$ cat src/rtl/adc_stream_tx_pkg.sv
// Shared constants and types for the ADC sample stream transmitter.
// ADC_STREAM_TX_PRBS_EN selects the LFSR generator for mode 3; otherwise mode 3 is a ramp.
package adc_stream_tx_pkg;

  localparam int unsigned PRBS_W = 8;

  typedef enum logic [1:0] {
    MODE_RAMP  = 2'd0,
    MODE_TRI   = 2'd1,
    MODE_CONST = 2'd2,
    MODE_PRBS  = 2'd3
  } mode_e;

  typedef enum logic [1:0] {
    IDLE  = 2'd0,
    RUN   = 2'd1,
    DRAIN = 2'd2,
    DONE  = 2'd3
  } state_e;

  // x^8+x^6+x^5+x^4+1, Fibonacci form shifting towards the MSB
  localparam logic [PRBS_W-1:0] PRBS_SEED = 8'hFF;
  localparam logic [PRBS_W-1:0] PRBS_TAPS = 8'hB8;

  function automatic logic [PRBS_W-1:0] prbs_next(input logic [PRBS_W-1:0] s);
    return {s[PRBS_W-2:0], ^(s & PRBS_TAPS)};
  endfunction

endpackage

$ cat src/rtl/adc_tx_lfsr8.sv
// 8-bit PRBS generator with seed load and advance enable.
// Only built when ADC_STREAM_TX_PRBS_EN is defined.
`ifdef ADC_STREAM_TX_PRBS_EN
module adc_tx_lfsr8
  import adc_stream_tx_pkg::*;
(
  input  logic              clk,
  input  logic              rst,
  input  logic              load_i,
  input  logic              adv_i,
  output logic [PRBS_W-1:0] q_o
);

  logic [PRBS_W-1:0] lfsr_q;
  logic [PRBS_W-1:0] lfsr_d;

  always_comb begin
    lfsr_d = lfsr_q;
    if (load_i) begin
      lfsr_d = PRBS_SEED;
    end else if (adv_i) begin
      lfsr_d = prbs_next(lfsr_q);
    end
  end

  always_ff @(posedge clk or posedge rst) begin
    if (rst) begin
      lfsr_q <= PRBS_SEED;
    end else begin
      lfsr_q <= lfsr_d;
    end
  end

  assign q_o = lfsr_q;

endmodule
`endif

$ cat src/rtl/adc_stream_tx.sv
// ADC sample stream transmitter: ramp/triangle/constant/PRBS samples at a programmable rate.
// Define ADC_STREAM_TX_PRBS_EN to make mode 3 a PRBS; without it mode 3 is a ramp.
module adc_stream_tx
  import adc_stream_tx_pkg::*;
#(
  parameter int unsigned DATA_W = 8,
  parameter int unsigned CNT_W  = 16,
  parameter int unsigned DIV_W  = 8
) (
  input  logic              clk_pin_p,
  input  logic              rst_pin,
  input  logic              start_i,
  input  logic              stop_i,
  input  logic [1:0]        mode_i,
  input  logic [DIV_W-1:0]  rate_div_i,
  input  logic [CNT_W-1:0]  burst_len_i,
  input  logic [DATA_W-1:0] const_i,
  input  logic              adc_ready_i,
  output logic [DATA_W-1:0] adc_data_o,
  output logic              adc_valid_o,
  output logic              busy_o,
  output logic              done_o,
  output logic [CNT_W-1:0]  sample_cnt_o,
  output logic              overrun_o
);

  state_e            state_q, state_d;
  mode_e             mode_q, mode_d;
  logic [DIV_W-1:0]  rate_q, rate_d;
  logic [CNT_W-1:0]  burst_q, burst_d;
  logic [DATA_W-1:0] const_q, const_d;
  logic [DIV_W-1:0]  div_q, div_d;
  logic [CNT_W-1:0]  issued_q, issued_d;
  logic [CNT_W-1:0]  cnt_q, cnt_d;
  logic              ovr_q, ovr_d;
  logic [DATA_W-1:0] data_q, data_d;
  logic              valid_q, valid_d;
  logic              busy_q, busy_d;
  logic              done_q, done_d;
  logic [DATA_W-1:0] ramp_q, ramp_d;
  logic [DATA_W-1:0] tri_q, tri_d;
  logic              tri_up_q, tri_up_d;

  logic              begin_run;
  logic              hs;
  logic              tick;
  logic              load;
  logic              last;
  logic [DATA_W-1:0] gen_sample;

`ifdef ADC_STREAM_TX_PRBS_EN
  logic [PRBS_W-1:0] prbs_val;

  adc_tx_lfsr8 u_lfsr (
    .clk    (clk_pin_p),
    .rst    (rst_pin),
    .load_i (begin_run),
    .adv_i  (load),
    .q_o    (prbs_val)
  );
`endif

  // Handshake, rate tick and sample-load qualifiers
  always_comb begin
    begin_run = (state_q == IDLE) && start_i && !stop_i;
    hs        = valid_q && adc_ready_i;
    tick      = (state_q == RUN) && (div_q == '0);
    load      = tick && (!valid_q || adc_ready_i);
    last      = load && (burst_q != '0) && ((issued_q + CNT_W'(1)) == burst_q);
  end

  // Sample source selected by the latched mode
  always_comb begin
    gen_sample = ramp_q;
    case (mode_q)
      MODE_TRI:   gen_sample = tri_q;
      MODE_CONST: gen_sample = const_q;
`ifdef ADC_STREAM_TX_PRBS_EN
      MODE_PRBS:  gen_sample = DATA_W'(prbs_val);
`endif
      default:    gen_sample = ramp_q;
    endcase
  end

  always_comb begin
    state_d  = state_q;
    mode_d   = mode_q;
    rate_d   = rate_q;
    burst_d  = burst_q;
    const_d  = const_q;
    div_d    = div_q;
    issued_d = issued_q;
    cnt_d    = cnt_q;
    ovr_d    = ovr_q;
    data_d   = data_q;
    valid_d  = valid_q;
    ramp_d   = ramp_q;
    tri_d    = tri_q;
    tri_up_d = tri_up_q;

    case (state_q)
      IDLE: begin
        if (begin_run) begin
          state_d  = RUN;
          mode_d   = mode_e'(mode_i);
          rate_d   = rate_div_i;
          burst_d  = burst_len_i;
          const_d  = const_i;
          div_d    = '0;
          issued_d = '0;
          cnt_d    = '0;
          ovr_d    = 1'b0;
          ramp_d   = '0;
          tri_d    = '0;
          tri_up_d = 1'b1;
        end
      end
      RUN: begin
        div_d = (div_q == rate_q) ? '0 : div_q + DIV_W'(1);
        if (stop_i || last) begin
          state_d = DRAIN;
        end
      end
      DRAIN: begin
        if (!valid_q || adc_ready_i) begin
          state_d = DONE;
        end
      end
      DONE: begin
        state_d = IDLE;
      end
      default: begin
        state_d = IDLE;
      end
    endcase

    // A tick that finds the previous sample still waiting is dropped and flagged
    if (tick && valid_q && !adc_ready_i) begin
      ovr_d = 1'b1;
    end

    if (hs && (cnt_q != '1)) begin
      cnt_d = cnt_q + CNT_W'(1);
    end

    if (load) begin
      data_d   = gen_sample;
      valid_d  = 1'b1;
      issued_d = issued_q + CNT_W'(1);
      ramp_d   = ramp_q + DATA_W'(1);
      if (tri_up_q) begin
        if (tri_q == '1) begin
          tri_d    = tri_q - DATA_W'(1);
          tri_up_d = 1'b0;
        end else begin
          tri_d = tri_q + DATA_W'(1);
        end
      end else begin
        if (tri_q == '0) begin
          tri_d    = DATA_W'(1);
          tri_up_d = 1'b1;
        end else begin
          tri_d = tri_q - DATA_W'(1);
        end
      end
    end else if (hs) begin
      valid_d = 1'b0;
    end

    busy_d = (state_d == RUN) || (state_d == DRAIN);
    done_d = (state_d == DONE);
  end

  always_ff @(posedge clk_pin_p or posedge rst_pin) begin
    if (rst_pin) begin
      state_q  <= IDLE;
      mode_q   <= MODE_RAMP;
      rate_q   <= '0;
      burst_q  <= '0;
      const_q  <= '0;
      div_q    <= '0;
      issued_q <= '0;
      cnt_q    <= '0;
      ovr_q    <= 1'b0;
      data_q   <= '0;
      valid_q  <= 1'b0;
      busy_q   <= 1'b0;
      done_q   <= 1'b0;
      ramp_q   <= '0;
      tri_q    <= '0;
      tri_up_q <= 1'b1;
    end else begin
      state_q  <= state_d;
      mode_q   <= mode_d;
      rate_q   <= rate_d;
      burst_q  <= burst_d;
      const_q  <= const_d;
      div_q    <= div_d;
      issued_q <= issued_d;
      cnt_q    <= cnt_d;
      ovr_q    <= ovr_d;
      data_q   <= data_d;
      valid_q  <= valid_d;
      busy_q   <= busy_d;
      done_q   <= done_d;
      ramp_q   <= ramp_d;
      tri_q    <= tri_d;
      tri_up_q <= tri_up_d;
    end
  end

  assign adc_data_o   = data_q;
  assign adc_valid_o  = valid_q;
  assign busy_o       = busy_q;
  assign done_o       = done_q;
  assign sample_cnt_o = cnt_q;
  assign overrun_o    = ovr_q;

endmodule

$ cat config.mk
export PLATFORM = asap7
export DESIGN_NAME = adc_stream_tx
export DESIGN_NICKNAME = d
export VERILOG_FILES = /design/src/rtl/adc_stream_tx_pkg.sv /design/src/rtl/adc_tx_lfsr8.sv /design/src/rtl/adc_stream_tx.sv
export SDC_FILE = /design/constraint.sdc
export NUM_CORES = 1
export LEC_CHECK = 0
export BUFFER_PORTS_ARGS = -buffer_cell BUFx2_ASAP7_75t_R
export CORE_UTILIZATION = 35
export CORNER = BC
export DETAILED_ROUTE_END_ITERATION = 6
export GPL_TIMING_DRIVEN = 1
export SYNTH_ARGS = -nofsm -noshare
export SYNTH_HDL_FRONTEND = slang
export SYNTH_SLANG_ARGS = --single-unit
$ cat constraint.sdc
# times in ps, capacitances in fF
create_clock -name clk_pin_p -period 322 [get_ports clk_pin_p]
set_clock_uncertainty 5 [all_clocks]
set_input_delay 16.1 -clock clk_pin_p [delete_from_list [all_inputs] [get_ports clk_pin_p]]
set_output_delay 16.1 -clock clk_pin_p [all_outputs]
set_load 2 [all_outputs]
$ cat asap7_excerpts/config.mk
# Some lines of asap7/config.mk
# A value set with ?= is a default, which the design's own settings replace.
export DONT_USE_CELLS          = *x1p*_ASAP7* *xp*_ASAP7*
export DONT_USE_CELLS          += SDF* ICG*
export IO_PLACER_H             ?= M4
export IO_PLACER_V             ?= M5
export MIN_ROUTING_LAYER       ?= M2
export MIN_CLK_ROUTING_LAYER   ?= M4
export MAX_ROUTING_LAYER       ?= M7
$ cat asap7_excerpts/tech.lef
# Some lines of asap7/lef/asap7_tech_1x_201209.lef
LAYER M1
  TYPE ROUTING ;
  DIRECTION VERTICAL ;
  PITCH 0.036 ;
  WIDTH 0.018 ;
END M1
LAYER M2
  TYPE ROUTING ;
  DIRECTION HORIZONTAL ;
  WIDTH 0.018 ;
  PITCH 0.045 0.036 ;
END M2
LAYER M3
  TYPE ROUTING ;
  DIRECTION VERTICAL ;
  PITCH 0.036 ;
  WIDTH 0.018 ;
END M3
LAYER M4
  TYPE ROUTING ;
  DIRECTION HORIZONTAL ;
  PITCH 0.048 ;
  WIDTH 0.024 ;
END M4
LAYER M5
  TYPE ROUTING ;
  DIRECTION VERTICAL ;
  PITCH 0.048 ;
  WIDTH 0.024 ;
END M5
LAYER M6
  TYPE ROUTING ;
  DIRECTION HORIZONTAL ;
  PITCH 0.064 ;
  WIDTH 0.032 ;
END M6
LAYER M7
  TYPE ROUTING ;
  DIRECTION VERTICAL ;
  PITCH 0.064 ;
  WIDTH 0.032 ;
  TYPE ROUTING ;
  DIRECTION VERTICAL ;
END M7
# Some lines of asap7/lef/asap7sc7p5t_28_R_1x_220121a.lef
SITE asap7sc7p5t
  CLASS CORE ;
  SIZE 0.054 BY 0.270 ;
END asap7sc7p5t
$ cat asap7_excerpts/setRC.tcl
# Some lines of asap7/setRC.tcl
# kohm/um and fF/um, for estimates until the routed wires are extracted.
set_layer_rc -layer M2 -resistance 4.62311E-02 -capacitance 1.84542E-01
set_layer_rc -layer M3 -resistance 3.63251E-02 -capacitance 1.53955E-01
set_layer_rc -layer M4 -resistance 2.03083E-02 -capacitance 1.89434E-01
set_layer_rc -layer M5 -resistance 1.93005E-02 -capacitance 1.71593E-01
set_layer_rc -layer M6 -resistance 1.18619E-02 -capacitance 1.76146E-01
set_layer_rc -layer M7 -resistance 1.25311E-02 -capacitance 1.47030E-01
set_wire_rc -signal -resistance 3.23151E-02 -capacitance 1.73323E-01
set_wire_rc -clock -resistance 5.13971E-02 -capacitance 1.44549E-01
$ cat asap7_excerpts/cells.lib
/* Excerpt of the cell library that the flow read, with its values unchanged. Cells: for some kinds
   of gate, the type with the most total area after synthesis of run 1. Some cells of the worst
   setup path after synthesis of run 1 are included. Delay tables are given for some arcs of that
   path, cut to the rows and columns near its slews and loads. All files have the units and
   conditions of the first. Everything else is left out. */
/* asap7/lib/NLDM/asap7sc7p5t_AO_RVT_FF_nldm_211120.lib.gz */
library (asap7sc7p5t_AO_RVT_FF_nldm_211120) {
  delay_model : table_lookup;
  capacitive_load_unit (1,ff);
  leakage_power_unit : "1pW";
  time_unit : "1ps";
  voltage_unit : "1V";
  nom_temperature : 0;
  nom_voltage : 0.77;
  operating_conditions (PVT_0P77V_0C) {
    process : 1;
    temperature : 0;
    voltage : 0.77;
  }
  cell (AO21x1_ASAP7_75t_R) {
    area : 0.08748;
    leakage_power () {
      value : 82.0151;
    }
    pin (Y) {
      direction : output;
      function : "(A1 * A2) + (B)";
      max_capacitance : 46.08;
    }
    pin (A1) {
      direction : input;
      capacitance : 0.620008;
    }
    pin (A2) {
      direction : input;
      capacitance : 0.634173;
    }
    pin (B) {
      direction : input;
      capacitance : 0.634463;
    }
  }
}
/* asap7/lib/NLDM/asap7sc7p5t_INVBUF_RVT_FF_nldm_220122.lib.gz */
library (asap7sc7p5t_INVBUF_RVT_FF_nldm_211120) {
  cell (INVx1_ASAP7_75t_R) {
    area : 0.04374;
    leakage_power () {
      value : 32.6162;
    }
    pin (Y) {
      direction : output;
      function : "!A";
      max_capacitance : 46.08;
    }
    pin (A) {
      direction : input;
      capacitance : 0.683716;
    }
  }
}
/* asap7/lib/NLDM/asap7sc7p5t_OA_RVT_FF_nldm_211120.lib.gz */
library (asap7sc7p5t_OA_RVT_FF_nldm_211120) {
  lu_table_template (delay_template_7x7_x1) {
    variable_1 : input_net_transition;
    variable_2 : total_output_net_capacitance;
  }
  cell (OA21x2_ASAP7_75t_R) {
    area : 0.10206;
    leakage_power () {
      value : 118.393;
    }
    pin (Y) {
      direction : output;
      function : "(A1 * B) + (A2 * B)";
      max_capacitance : 92.16;
      timing () {
        related_pin : "A2";
        timing_sense : positive_unate;
        timing_type : combinational;
        cell_rise (delay_template_7x7_x1) {
          index_1 ("5, 10");
          index_2 ("1.44, 2.88");
          values ( \
            "15.2143, 17.7537", \
            "16.5926, 19.1316" \
          );
        }
      }
    }
    pin (A1) {
      direction : input;
      capacitance : 0.618357;
    }
    pin (A2) {
      direction : input;
      capacitance : 0.64849;
    }
    pin (B) {
      direction : input;
      capacitance : 0.636321;
    }
  }
}
/* asap7/lib/NLDM/asap7sc7p5t_SIMPLE_RVT_FF_nldm_211120.lib.gz */
library (asap7sc7p5t_SIMPLE_RVT_FF_nldm_250407) {
  lu_table_template (delay_template_7x7) {
    variable_1 : input_net_transition;
    variable_2 : total_output_net_capacitance;
  }
  cell (AND2x4_ASAP7_75t_R) {
    area : 0.1458;
    pin (Y) {
      direction : output;
      function : "(A * B)";
      max_capacitance : 184.32;
      timing () {
        related_pin : "B";
        timing_sense : positive_unate;
        timing_type : combinational;
        cell_rise (delay_template_7x7) {
          index_1 ("20, 40, 80");
          index_2 ("2.88, 5.76");
          values ( \
            "18.0845, 20.5913", \
            "21.4356, 23.9774", \
            "25.8018, 28.368" \
          );
        }
      }
    }
    pin (A) {
      direction : input;
      capacitance : 1.12829;
    }
    pin (B) {
      direction : input;
      capacitance : 1.0873;
    }
  }
  cell (NAND2x1_ASAP7_75t_R) {
    area : 0.08748;
    cell_leakage_power : 73.0228;
    leakage_power () {
      value : 73.0228;
    }
    pin (Y) {
      direction : output;
      function : "(!A) + (!B)";
      max_capacitance : 46.08;
    }
    pin (A) {
      direction : input;
      capacitance : 1.07898;
    }
    pin (B) {
      direction : input;
      capacitance : 1.08055;
    }
  }
  cell (OR5x2_ASAP7_75t_R) {
    area : 0.13122;
    pin (Y) {
      direction : output;
      function : "(A) + (B) + (C) + (D) + (E)";
      max_capacitance : 92.16;
      timing () {
        related_pin : "E";
        timing_sense : positive_unate;
        timing_type : combinational;
        cell_fall (delay_template_7x7) {
          index_1 ("20, 40");
          index_2 ("2.88, 5.76");
          values ( \
            "44.6497, 50.3752", \
            "47.094, 52.8211" \
          );
        }
      }
    }
    pin (A) {
      direction : input;
      capacitance : 0.567263;
    }
    pin (B) {
      direction : input;
      capacitance : 0.522543;
    }
    pin (C) {
      direction : input;
      capacitance : 0.520554;
    }
    pin (D) {
      direction : input;
      capacitance : 0.52043;
    }
    pin (E) {
      direction : input;
      capacitance : 0.562403;
    }
  }
}
/* asap7/lib/NLDM/asap7sc7p5t_SEQ_RVT_FF_nldm_220123.lib */
library (asap7sc7p5t_SEQ_RVT_FF_nldm_220123) {
  lu_table_template (delay_template_7x7) {
    variable_1 : input_net_transition;
    variable_2 : total_output_net_capacitance;
  }
  cell (DFFASRHQNx1_ASAP7_75t_R) {
    area : 0.37908;
    leakage_power () {
      value : 190.671;
    }
    pin (QN) {
      direction : output;
      function : "IQN";
      max_capacitance : 46.08;
      timing () {
        related_pin : "CLK";
        timing_sense : non_unate;
        timing_type : rising_edge;
        cell_fall (delay_template_7x7) {
          index_1 ("5, 10");
          index_2 ("1.44, 2.88");
          values ( \
            "40.4407, 46.7566", \
            "41.9779, 48.2945" \
          );
        }
      }
    }
    pin (CLK) {
      direction : input;
      capacitance : 0.503152;
    }
    pin (D) {
      direction : input;
      capacitance : 0.623429;
    }
    pin (RESETN) {
      direction : input;
      capacitance : 0.802909;
    }
    pin (SETN) {
      direction : input;
      capacitance : 1.16446;
    }
    ff (IQN,IQNN) {
      clear : "!SETN";
      clocked_on : "CLK";
      next_state : "!D";
      preset : "!RESETN";
    }
  }
}
== Word-level counts from Yosys, hierarchy flattened ==
Cells that the tools add are included.

* Reductions and logical operators: 33
* Multiplexer cells: 29
* Eq/ne operators: 13
* $add $sub $neg: 6

{| class="wikitable"
|+ Operators by type and width
! operator !! count
|-
| 16-bit 2-to-1 mux || 4
|-
| 8-bit 2-to-1 mux || 8
|-
| 16-bit by 1-bit adder with 16-bit output, second input constant || 2
|-
| 8-bit one-hot mux with 2 select lines || 2
|-
| 8-bit by 1-bit adder with 8-bit output, second input constant || 3
|-
| 16-bit equality test || 1
|-
| 8-bit zero test || 2
|-
| 16-bit != test, second input constant || 1
|-
| 16-bit nonzero test || 1
|-
| 2-bit nonzero test || 8
|-
| 1-bit 2-to-1 mux || 11
|-
| 2-bit equality test, second input constant || 5
|-
| 1-bit logical AND || 10
|-
| 2-bit AND reduction || 5
|-
| 8-bit equality test || 1
|-
| 8-bit equality test, second input constant || 1
|-
| 2-bit one-hot mux with 4 select lines || 1
|-
| 8-bit by 1-bit subtractor with 8-bit output, second input constant || 1
|-
| 2-bit by 1-bit equality test with 1-bit output, second input constant || 3
|-
| 2-bit 2-to-1 mux || 3
|-
| 1-bit zero test || 3
|-
| 1-bit logical OR || 3
|-
| 2-bit zero test || 1
|-
| 2-bit != test, second input constant || 1
|}

* Flip-flop bits (word level): 105

== Longest topological paths before layout ==
Gate-level depths: netlist of run 1.

* Depth after elaboration: 10
* Depth in mapped cells: 9
* Gate-level depth less buffers: 7

== Least setup slack after synthesis of run 1 ==
Ideal clock, no wire load.

* Path kind: register -> register
* From: reg cnt_q[1], in the netlist sample_cnt_o[1]
* To: reg cnt_q[4], in the netlist sample_cnt_o[4]
* Slack: 48.2 ps
* Buffers on the path: 1
* Data arrival time: 254.0 ps
* Stages on the path, launching flop included: 9
* Data required time: 302.3 ps
* Period minus slack after synthesis: 273.8 ps
* Cells stage by stage: DFFASRHQNx1 -> OR4x2 -> OR5x2 -> OR4x2 -> OAI21x1 -> AND2x4 -> BUFx12f -> AO21x1 -> OA21x2

* Cells in the longest elaborated chain, start to end: 4
* Elaborated cells between the ends (all ways): 7

{| class="wikitable"
|+ Ends and longest elaborated chain
! item !! RTL line !! source
|-
| start, declared || adc_stream_tx.sv:34 || <nowiki>logic [CNT_W-1:0] cnt_q, cnt_d;</nowiki>
|-
| start signal, assigned || adc_stream_tx.sv:200 || <nowiki>cnt_q <= cnt_d;</nowiki>
|-
| parallel branches: the longest is 4 deep, another holds 16-bit by 1-bit adder with 16-bit output || -- ||
|}

Parallel ways; which one is timed is not known.
A chain may end at the register's enable or synchronous reset.

== Worst setup path after layout of run 1 ==
* From: reg issued_q[2]
* To: reg state_q[1]

* Cells in the longest elaborated chain, start to end: 6

{| class="wikitable"
|+ Ends and longest elaborated chain
! item !! RTL line !! source
|-
| start, declared || adc_stream_tx.sv:33 || <nowiki>logic [CNT_W-1:0] issued_q, issued_d;</nowiki>
|-
| start signal, assigned || adc_stream_tx.sv:199 || <nowiki>issued_q <= issued_d;</nowiki>
|-
| 16-bit by 1-bit adder with 16-bit output || adc_stream_tx.sv:69 || <nowiki>last = load && (burst_q != '0) && ((issued_q + CNT_W'(1)) == burst_q);</nowiki>
|-
| 16-bit equality test || adc_stream_tx.sv:69 ||
|-
| 1-bit logical AND || adc_stream_tx.sv:69 ||
|-
| 1-bit logical OR || adc_stream_tx.sv:120 || <nowiki>if (stop_i || last) begin</nowiki>
|-
| 2-bit 2-to-1 mux || adc_stream_tx.sv:120 ||
|-
| 2-bit one-hot mux with 4 select lines || adc_stream_tx.sv:101 || <nowiki>case (state_q)</nowiki>
|-
| named net state_d[1] || adc_stream_tx.sv:27 || <nowiki>state_e state_q, state_d;</nowiki>
|-
| end signal, assigned || adc_stream_tx.sv:193 || <nowiki>state_q <= state_d;</nowiki>
|-
| end, declared || adc_stream_tx.sv:27 ||
|}

The timed path passes the listed nets, and every way through them passes these cells.

== Cells and area after synthesis of run 1, for the excerpt's cell types ==
{| class="wikitable"
|+ Instances and area
! cell type !! count !! total area (um2)
|-
| DFFASRHQNx1 || 105 || 39.803
|-
| OA21x2 || 64 || 6.532
|-
| AO21x1 || 66 || 5.774
|-
| NAND2x1 || 52 || 4.549
|-
| INVx1 || 65 || 2.843
|-
| AND2x4 || 1 || 0.146
|-
| OR5x2 || 1 || 0.131
|-
| other types (29) || 282 || 30.064
|-
| all cells || 636 || 89.842
|}

== Slew, load and delay along the worst setup path after synthesis of run 1 ==
Ideal clock, no wire load.

* Path kind: register -> register
* Launch clock arrival: 0.0 ps

{| class="wikitable"
|+ Arcs
! cell type !! arc !! edge in and out !! input transition (ps) !! load capacitance (fF) !! cell delay (ps)
|-
| DFFASRHQNx1 || CLK -> QN || rise -> fall || 0.0 || 2.51 || 43.6
|-
| OR4x2 || B -> Y || fall -> fall || 24.9 || 4.88 || 40.9
|-
| OR5x2 || E -> Y || fall -> fall || 21.1 || 4.33 || 47.7
|-
| OR4x2 || C -> Y || fall -> fall || 21.9 || 3.44 || 38.4
|-
| OAI21x1 || A2 -> Y || fall -> rise || 17.6 || 4.96 || 21.6
|-
| AND2x4 || B -> Y || rise -> rise || 39.4 || 4.43 || 22.7
|-
| BUFx12f || A -> Y || rise -> rise || 11.4 || 6.42 || 13.8
|-
| AO21x1 || B -> Y || rise -> rise || 7.5 || 0.65 || 10.9
|-
| OA21x2 || A2 -> Y || rise -> rise || 7.6 || 0.62 || 14.5
|}

* Data arrival time: 254.0 ps
* Data required time: 302.3 ps
* Slack: 48.2 ps

==> results.py, run 1 <==
metrics = {
    "critical_path": {
        "critPathArrivalTime_ps": 320,
        "cp_max_fo": 10,
        "path_class": "reg2reg",
        "max_stage_delay_ps": 62,
        "endpoint_kind": "register",
        "rr_worst_depth": 7,
        "worstPathRequired_ps": 354,
        "r2r_slack_ps": 34,
        "crit_slowest_cell": "OR5x1",
        "crit_chain": "OR5x1, OR3x1, OR3x1, AOI21x1, AND5x1, AO21x1, AO21x1",
        "start_kind": "register",
    },
    "sta": {
        "timing.final.crit_period_ps": 288,
        "rsz0062_at_grt": "false",
        "finalHoldViolCount": 0,
        "layout_setup_ws_ps": 34.0,
        "fin_crit_sh": 0.895,
        "finalSetupViolCount": 0,
        "slew_violations": 0,
        "worst_pin_slew_ps": 167,
        "fmax_mhz": 3470,
        "fin_setup_tns_ps": 0,
        "relSlewSlack": 0.479,
    },
    "routing": {
        "drc_errors": 0,
        "drt-pass1-iter-count": 4,
        "vias": 6672,
        "wire_per_inst_um": 1.76,
        "first_iter_violations": 119,
        "antenna_left": 0,
        "via_per_inst": 6.55,
        "routed_wl_um": 1800,
    },
    "place": {
        "dp_hpwl_um": 1260,
        "dp_slack_ps": 41.6,
        "port_buffers": 66,
        "routabilityCongestion": 0.539,
    },
    "cells_and_area": {
        "nets": 935,
        "drive_above_1_share": 0.376,
        "antenna_cells": 0,
        "syn2layout_area_growth_pct": 22.9,
    },
    "global_route": {
        "overflow": 0,
        "grt_pass1_wl_um": 2900,
        "grt_max_degree": 73,
        "track_usage": 0.0677,
        "grt_pass1_vias": 5978,
    },
    "floorplanning": {
        "ioPinCount": 67,
        "start_util": 0.353,
        "core_area_sq_um": 255,
        "die_w_um": 18.0,
        "rows": 59,
        "dieArea_sq_um": 325,
        "die_height_um": 18.0,
    },
    "synthesis": {
        "yosysUniqueCellTypes": 36,
        "syn_area_sq_um": 89.8,
        "ys.flop_type": "DFFASRHQNx1",
        "ys_seq_elements": 105,
        "synth_common_cells": "105 x DFFASRHQNx1, 66 x AO21x1, 65 x INVx1, 64 x OA21x2, 52 x NAND2x1",
        "synth_top_area_cell": "DFFASRHQNx1",
        "synthCells": 636,
        "yosys.cell_count.top_type": "DFFASRHQNx1",
        "synthArstFlopShare": 1.00,
        "postSynthAreaPerCell_sq_um": 0.141,
        "ys_seq_area_frac": 0.443,
        "synth.area.top_cells": "DFFASRHQNx1 44%, OA21x2 7.3%, AO21x1 6.4%",
        "synth_top_area_frac": 0.443,
        "yosys_warnings": 1,
    },
    "run": {
        "drv_cap": 0,
    },
    "clock_network": {
        "clk_path_buf_depth": 2,
        "cts_tree": "done",
        "cts_resized": 0,
        "htreeDepth": 3,
        "cts.sinks": 105,
        "cts_setup_buffers": 0,
        "cts_buffers": 9,
        "clkLatencyLatePin_ps": 50,
        "clockRootBuffer": "BUFx4",
        "clk_pin_slew_ps": 24,
    },
    "pwr": {
        "ir_worst_vdd_mv": 7.01,
        "powerDensity_nw_per_um2": 21000,
        "p_leak_nw": 56.3,
    },
    "min_path": {
        "min_path_type": "in2async",
    },
    "status": {
        "status": "finished clean",
    },
}
timing repair:
| action | 4_1_cts | 5_1_grt |
|---|---|---|
| hold buffers | 100 | 1 |
| endpoints found under the hold margin | 75 | 2 |
| endpoints found under the setup margin | 0 | 0 |
worst max-delay path: cells and delay by family (launching register included):
family	cells	cell delay (ps)
AND/OR/NAND/NOR	4	161
AO/OA/AOI/OAI	3	45
flip-flops	1	60
flip-flops by register name, summed over array words and instances (netlist names):
register      cells
adc_data_o        8
adc_valid_o       1
burst_q          16
busy_o            1
const_q           8
div_q             8
done_o            1
issued_q         16
mode_q            2
overrun_o         1
ramp_q            8
rate_q            8
sample_cnt_o     16
state_q           2
tri_q             8
tri_up_q          1
final cells by class:
type / count / area (sq um)
inverter: 65 / 2.86
clock inverter: 2 / 0.190
sequential: 105 / 39.8
tap: 118 / 3.44
fill: 1300 / 144
tie: 105 / 4.59
clock buffer: 14 / 1.81
timing repair buffer: 179 / 13.3
multi-input combinational: 431 / 44.4
logic make-up after synthesis:
| family | count (synthesis) | share of synthesized area |
|---|---|---|
| buffers and inverters | 99 | 0.0622 |
| other | 1 | 0.000487 |
| AND/OR/NAND/NOR | 206 | 0.214 |
| AO/OA/AOI/OAI | 193 | 0.223 |
| XOR/XNOR | 32 | 0.0571 |
| flip-flops | 105 | 0.443 |
layout by cell type (no fill, tap or decap), types with 2 or more instances in the layout:
cell type | netlist | layout
AND2x2 | 13 | 13
AND3x1 | 31 | 31
AND4x1 | 15 | 15
AND5x1 | 5 | 5
AO21x1 | 66 | 66
AO21x2 | 2 | 2
AO221x1 | 2 | 2
AO22x1 | 11 | 11
AO32x1 | 5 | 5
AOI21x1 | 5 | 5
BUFx12 | 0 | 2
BUFx2 | 30 | 168
BUFx3 | 2 | 11
BUFx4 | 0 | 9
BUFx8 | 0 | 2
DFFASRHQNx1 | 105 | 105
INVx1 | 65 | 64
NAND2x1 | 52 | 52
NAND3x1 | 3 | 3
NOR2x1 | 21 | 21
OA211x2 | 2 | 2
OA21x2 | 64 | 64
OAI21x1 | 30 | 30
OAI22x1 | 5 | 5
OR2x2 | 20 | 20
OR2x4 | 2 | 2
OR3x1 | 20 | 20
OR3x4 | 2 | 2
OR4x1 | 12 | 11
OR4x2 | 3 | 4
OR5x1 | 5 | 5
TIEHIx1 | 1 | 105
XNOR2x2 | 15 | 15
XOR2x2 | 17 | 17
metrics by stage:
step / hold WS, ps / instances / total power [mW] / util / cell area, sq um
5_1_grt: 2.92 / 1019 / 2.41 / 0.434 / 110
6_report: 4.54 / 1019 / 2.32 / 0.434 / 110
3_3_place_gp: 27.5 / 902 / 1.93 / 0.397 / 101
4_1_cts: 0.0730 / 1018 / 2.33 / 0.433 / 110
2_1_floorplan: 16.0 / 740 / 1.80 / - / 94.4
3_5_place_dp: 27.5 / 902 / 1.93 / 0.397 / 101
layer usage:
| layer | GRT usage | vias to the layer above | wire [um] |
|---|---|---|---|
| M5 | 0.0146 | 0 | 42 |
| M4 | 0.0178 | 41 | 127 |
| M6 | 0 | 0 | 0 |
| M2 | 0.161 | 3755 | 730 |
| M7 | 0 | - | 0 |
| M1 | - | 2601 | - |
| M3 | 0.138 | 275 | 894 |
worst paths after layout:
kind | start | to
min in group clk_pin_p | burst_len_i[0] | burst_q[0]
setup / recovery | issued_q[2] | state_q[1]
hold reg to reg | sample_cnt_o[5] | sample_cnt_o[5]
hold / removal | rst_pin | overrun_o
max in group asynchronous | rst_pin | issued_q[13]
setup reg to reg | issued_q[2] | state_q[1]
power by group:
group / leakage (nW) / internal (mW) / switching, mW
Combinational: 43.0 / 0.636 / 0.499
Clock: 1.64 / 0.145 / 0.166
Sequential: 11.7 / 0.664 / 0.209
Total: 56.3 / 1.45 / 0.874
(Power assumes the default switching activity.)
==> run 2, diff against run 1 <==
--- a/config.mk
+++ b/config.mk
@@ -10,6 +10,7 @@
 export CORNER = BC
 export DETAILED_ROUTE_END_ITERATION = 6
 export GPL_TIMING_DRIVEN = 1
+export PLACE_DENSITY = 0.62
 export SYNTH_ARGS = -nofsm -noshare
 export SYNTH_HDL_FRONTEND = slang
 export SYNTH_SLANG_ARGS = --single-unit
==> run 2 against run 1 <==
  * Clock-buffer cell count fell by 2
  * Combinational power is essentially flat
  * First-iteration DRC count up 33%
  * Via count grew 0.81%
  * Hold slack worse by 2.9 ps
  * Sequential share of layout area rose by 0.062 points
  * Core utilization is 0.074 points lower
  * Critical endpoint is now sample_cnt_o[6]
  * Largest power group unchanged
  * Highest routed layer unchanged
==> results.py, run 2 (synthesis gave the netlist of run 1 again) <==
metrics = {
    "clock_network": {
        "clockRootBuffer": "BUFx4",
        "clk_path_buf_depth": 2,
        "clk_pin_slew_ps": 24,
        "cts.sinks": 105,
        "htreeDepth": 3,
        "cts_resized": 0,
        "cts_hold_repair.buffers": 100,
        "cts_buffers": 9,
        "cts_tree": "done",
        "clkLatencyLatePin_ps": 50,
        "cts_setup_buffers": 0,
    },
    "floorplanning": {
        "rows": 59,
        "start_util": 0.353,
        "core_area_sq_um": 255,
        "die_height_um": 18.0,
        "dieArea_sq_um": 325,
        "ioPinCount": 67,
        "die_w_um": 18.0,
    },
    "routing": {
        "drc_errors": 0,
        "drt-pass1-iter-count": 4,
        "wire_per_inst_um": 1.76,
        "antenna_left": 0,
        "via_per_inst": 6.60,
        "routed_wl_um": 1790,
        "vias": 6726,
        "first_iter_violations": 158,
    },
    "sta": {
        "timing.final.crit_period_ps": 287,
        "fin_crit_sh": 0.890,
        "fmax_mhz": 3490,
        "rsz0062_at_grt": "false",
        "finalSetupViolCount": 0,
        "slew_violations": 0,
        "finalHoldViolCount": 0,
        "layout_setup_ws_ps": 35.3,
        "worst_pin_slew_ps": 161,
        "fin_setup_tns_ps": 0,
        "relSlewSlack": 0.497,
    },
    "global_route": {
        "gr-usage-m2": 0.158,
        "overflow": 0,
        "grtUsagem3": 0.144,
        "grt_pass1_wl_um": 2960,
        "use_m4": 0.0170,
        "track_usage": 0.0683,
        "grt.busiest_layer": "M2",
        "grt_pass1_vias": 6256,
        "grt_max_degree": 73,
    },
    "pwr": {
        "ir_worst_vdd_mv": 7.05,
        "p_leak_nw": 56.2,
        "powerDensity_nw_per_um2": 20900,
    },
    "critical_path": {
        "endpoint_kind": "register",
        "cp_max_fo": 13,
        "start_kind": "register",
        "path_class": "reg2reg",
        "critPathArrivalTime_ps": 320,
        "worstPathRequired_ps": 355,
    },
    "place": {
        "port_buffers": 66,
        "routabilityCongestion": 0.543,
        "dp_slack_ps": 42.4,
        "dp_hpwl_um": 1260,
    },
    "run": {
        "drv_cap": 0,
    },
    "cells_and_area": {
        "nets": 935,
        "most-common-layout-cells": "167 x BUFx2, 105 x DFFASRHQNx1, 105 x TIEHIx1",
        "syn2layout_area_growth_pct": 22.7,
        "drive_above_1_share": 0.376,
        "antenna_cells": 0,
        "final_common_cell": "BUFx2",
    },
    "min_path": {
        "min_path_type": "in2async",
    },
    "status": {
        "status": "finished clean",
    },
}
run 2: changes by cell type in the layout (fill, tap and decap cells not counted):
cell / before / now
BUFx8: 2 / 1
BUFx2: 168 / 167
BUFx3: 11 / 12
BUFx12: 2 / 1
INVx5: 1 / 3
run 2: path summary, 6_finish.rpt:
path                                  from         endpoint  slack, ps  depth (start not counted)
max                        sample_cnt_o[1]  sample_cnt_o[6]         35                          7
min                                rst_pin        rate_q[7]          2                          3
max reg2reg                sample_cnt_o[1]  sample_cnt_o[6]         35                          7
min reg2reg                sample_cnt_o[5]  sample_cnt_o[5]         39                          1
max in group asynchronous          rst_pin    adc_data_o[1]        228                          4
min in group clk_pin_p      burst_len_i[5]       burst_q[5]          6                          5
run 2: critical path, cell delays in order, from the launching register on:
cell	delay, ps
DFFASRHQNx1	53
OR4x2	43
OR5x2	49
OR4x2	39
OAI21x1	23
AND2x4	28
AO21x1	14
OA21x2	15
run 2: area by class of cell:
cell class / instances / area [sq um]
fillers: 1310 / 144
multi-input cells: 431 / 44.4
flip-flops and latches: 105 / 39.8
repair buffers: 179 / 13.3
tie cells: 105 / 4.59
well taps: 118 / 3.44
inverters: 65 / 2.86
clock buffers: 12 / 1.40
clock inverters: 4 / 0.394
run 2: metrics by stage:
step                      hold WS [ps]  std cells  instance area (sq um)  utilization  total power [mW]
after floorplan                   16.0        740                   94.4            -              1.80
final                             1.60       1019                    110        0.433              2.30
after CTS                         3.91       1019                    110        0.433              2.31
after global placement            27.5        903                    101        0.397              1.93
after detailed placement          27.5        903                    101        0.397              1.94
after global routing              3.11       1019                    110        0.433              2.39
run 2: power by group:
| part | internal (mW) | switching (mW) | total, mW |
|---|---|---|---|
| combinational | 0.636 | 0.501 | 1.14 |
| clock | 0.116 | 0.175 | 0.291 |
| sequential | 0.664 | 0.211 | 0.874 |
| total | 1.42 | 0.887 | 2.30 |
run 2: layer usage:
layer,vias up,share of wire,routed length [um]
M7,-,0,0
M6,0,0,0
M5,0,0.020,36
M4,37,0.061,109
M3,265,0.51,915
M2,3823,0.41,728
M1,2601,-,-
==> run 3, diff against run 2 <==
--- a/config.mk
+++ b/config.mk
@@ -5,6 +5,7 @@
 export SDC_FILE = /design/constraint.sdc
 export NUM_CORES = 1
 export LEC_CHECK = 0
+export ABC_AREA = 1
 export BUFFER_PORTS_ARGS = -buffer_cell BUFx2_ASAP7_75t_R
 export CORE_UTILIZATION = 35
 export CORNER = BC
==> run 3 against run 2 <==
  * First-iteration DRC count down 4.4%
  * Cell count up 5.8%
  * Clock power down 4%
  * Sequential power down 11%
  * Cell area up 5.1%
  * Via count up 0.97%
  * Maximum frequency up 2.4%
  * Hold slack worse by 0.52 ps
  * Power down 4.3%
==> results.py, run 3 <==
metrics = {
    "status": {
        "status": "finished clean",
    },
    "clock_network": {
        "clkLatencyLatePin_ps": 53,
        "cts_buffers": 9,
        "htreeDepth": 3,
        "clockRootBuffer": "BUFx4",
        "clk_pin_slew_ps": 25,
        "clk_path_buf_depth": 2,
        "cts_tree": "done",
        "cts_setup_buffers": 0,
        "cts.sinks": 105,
    },
    "cells_and_area": {
        "syn2layout_area_growth_pct": 21.5,
        "n_fill_cell": 1366,
        "antenna_cells": 0,
        "most-common-layout-cells": "157 x BUFx2, 116 x INVx1, 105 x DFFASRHQNx1, 105 x TIEHIx1, 84 x NOR2x1",
        "final_common_cell": "BUFx2",
        "fin_cells": 1078,
        "regArea_sq_um": 39.8,
        "multi_input_area_sq_um": 48.1,
        "drive_above_1_share": 0.305,
        "nets": 992,
        "design_area_sq_um": 116,
    },
    "floorplanning": {
        "die_height_um": 18.5,
        "dieArea_sq_um": 342,
        "ioPinCount": 67,
        "die_w_um": 18.5,
        "start_util": 0.357,
        "core_area_sq_um": 267,
        "rows": 60,
    },
    "routing": {
        "drt-pass1-iter-count": 3,
        "routed_wl_um": 1890,
        "wire_per_inst_um": 1.75,
        "first_iter_violations": 151,
        "vias": 6791,
        "via_per_inst": 6.30,
        "drc_errors": 0,
        "antenna_left": 0,
    },
    "run": {
        "drv_cap": 0,
    },
    "global_route": {
        "grt_pass1_wl_um": 3050,
        "grt_pass1_vias": 6087,
        "grt_max_degree": 36,
        "track_usage": 0.0683,
        "overflow": 0,
    },
    "sta": {
        "worst_pin_slew_ps": 128,
        "timing.final.crit_period_ps": 280,
        "hold_ws_ps": 1.08,
        "relSlewSlack": 0.598,
        "fin_setup_tns_ps": 0,
        "slew_violations": 0,
        "fin_crit_sh": 0.869,
        "layout_setup_ws_ps": 42.2,
        "rsz0062_at_grt": "false",
        "finalHoldViolCount": 0,
        "finalSetupViolCount": 0,
        "fmax_mhz": 3570,
    },
    "pwr": {
        "pwr-share-seq": 0.355,
        "p_int_mw": 1.24,
        "p_comb_frac": 0.519,
        "p_clk_frac": 0.126,
        "ir_worst_vdd_mv": 8.13,
        "p_sw_frac": 0.436,
        "p_switching_uw": 961,
        "powerDensity_nw_per_um2": 19000,
        "p_leak_nw": 57.2,
    },
    "critical_path": {
        "timing.rr.end": "state_q[1]",
        "worstPathRequired_ps": 354,
        "cp_max_fo": 6,
        "crit_buf_inv": 2,
        "max_stage_delay_ps": 63,
        "endpoint_kind": "register",
        "critPathArrivalTime_ps": 312,
        "critPathTopFamily": "simple AND/OR/NAND/NOR gates",
        "crit_slowest_cell": "DFFASRHQNx1",
        "crit_cells": 11,
        "rr_worst_depth": 11,
        "path_class": "reg2reg",
        "crit_start": "issued_q[0]",
        "critPathCapture": "state_q[1]",
        "r2r-start": "issued_q[0]",
        "r2r_slack_ps": 42,
        "crit_path_frequent_cell": "XOR2x2",
        "start_kind": "register",
        "crit_chain": "NOR2x2, NAND2x2, NOR2x1, NAND3x1, XOR2x2, XOR2x2, INVx1, NOR3x1, AOI21x1, BUFx2, OAI21x1",
    },
    "synthesis": {
        "yosysUniqueCellTypes": 33,
        "ys_seq_area_frac": 0.418,
        "yosys.cell_count.top_type": "INVx1",
        "postSynthAreaPerCell_sq_um": 0.138,
        "synth_common_cells": "117 x INVx1, 105 x DFFASRHQNx1, 84 x NOR2x1, 60 x AO21x1, 49 x XOR2x2",
        "yosys_warnings": 1,
        "syn_area_sq_um": 95.3,
        "ys_seq_elements": 105,
        "ys.flop_type": "DFFASRHQNx1",
        "synth.area.top_cells": "DFFASRHQNx1 42%, XOR2x2 8.2%, NOR2x1 7.7%",
        "synthArstFlopShare": 1.00,
        "synth_top_area_frac": 0.418,
        "synth_top_area_cell": "DFFASRHQNx1",
        "synthCells": 692,
    },
    "min_path": {
        "min_path_type": "in2async",
    },
    "place": {
        "dp_hpwl_um": 1380,
        "dp.cells": 971,
        "port_buffers": 66,
        "place_area_sq_um": 107,
        "dp_slack_ps": 48.7,
        "routabilityCongestion": 0.549,
    },
}
## run 3: changes by cell type after synthesis, sizes merged, moves of 13 or more
cell / before / now
XNOR2: 15 / 0
AO32: 5 / 23
INV: 65 / 123
OR3: 22 / 0
OR2: 22 / 2
XOR2: 17 / 49
NOR2: 21 / 89
NAND3: 3 / 16
OR4: 15 / 1
AND3: 31 / 45
OA21: 64 / 12
## run 3: cells by family after synthesis
kind of cell | share of synthesized area
AO/OA/AOI/OAI | 0.167
XOR/XNOR | 0.0825
buffers and inverters | 0.0774
flip-flops | 0.418
other | 0.000459
AND/OR/NAND/NOR | 0.255
## run 3: timing repair
action / CTS / global route
hold buffers: 88 / 3
resized for setup: 0 / 0
hold endpoints to repair: 69 / 3
## run 3: metal layers
metal	up-vias	GRT usage	wire, um	share of wire
M2	3810	0.179	840	0.45
M7	-	0	0	0
M1	2652	-	-	-
M6	0	0	0	0
M5	0	0.0153	30	0.016
M3	305	0.125	874	0.46
M4	24	0.0172	141	0.075
## run 3: how the worst min path moves through the flow
stage,cells past startpoint,start,end,slack [ps]
final,4,rst_pin,sample_cnt_o[9],1
after global placement,2,rate_div_i[3],rate_q[3],26
after detailed placement,2,burst_len_i[0],burst_q[0],26
after floorplan,2,stop_i,state_q[1],12
after CTS,5,rate_div_i[0],rate_q[0],0.7
after global routing,5,burst_len_i[4],burst_q[4],0.04
## run 3: cell type report
cell class,instances,area share
tie cells,105,0.0396
repair buffers,168,0.108
multi-input cells,441,0.415
clock buffers,10,0.00944
well taps,120,0.0302
inverters,123,0.0476
flip-flops and latches,105,0.344
clock inverters,6,0.00680
## run 3: power by group through the flow
| stage | combinational, mW | sequential, mW | clock, mW |
|---|---|---|---|
| 6_report | 1.14 | 0.781 | 0.278 |
| 4_1_cts | 1.14 | 0.782 | 0.284 |
| 3_5_place_dp | 1.09 | 0.794 | 0 |
| 5_1_grt | 1.21 | 0.794 | 0.295 |
| 3_3_place_gp | 1.09 | 0.794 | 0 |
| 2_1_floorplan | 0.992 | 0.755 | 0 |
## run 3: through the flow
step                 util  power [mW]
finish              0.434        2.20
detailed placement  0.402        1.88
floorplan               -        1.75
global route        0.434        2.29
CTS                 0.433        2.21
global placement    0.402        1.88
## run 3: worst min-delay path: stages
cell and delay (ps):
BUFx2 10, BUFx2 12, BUFx2 13, INVx2 37
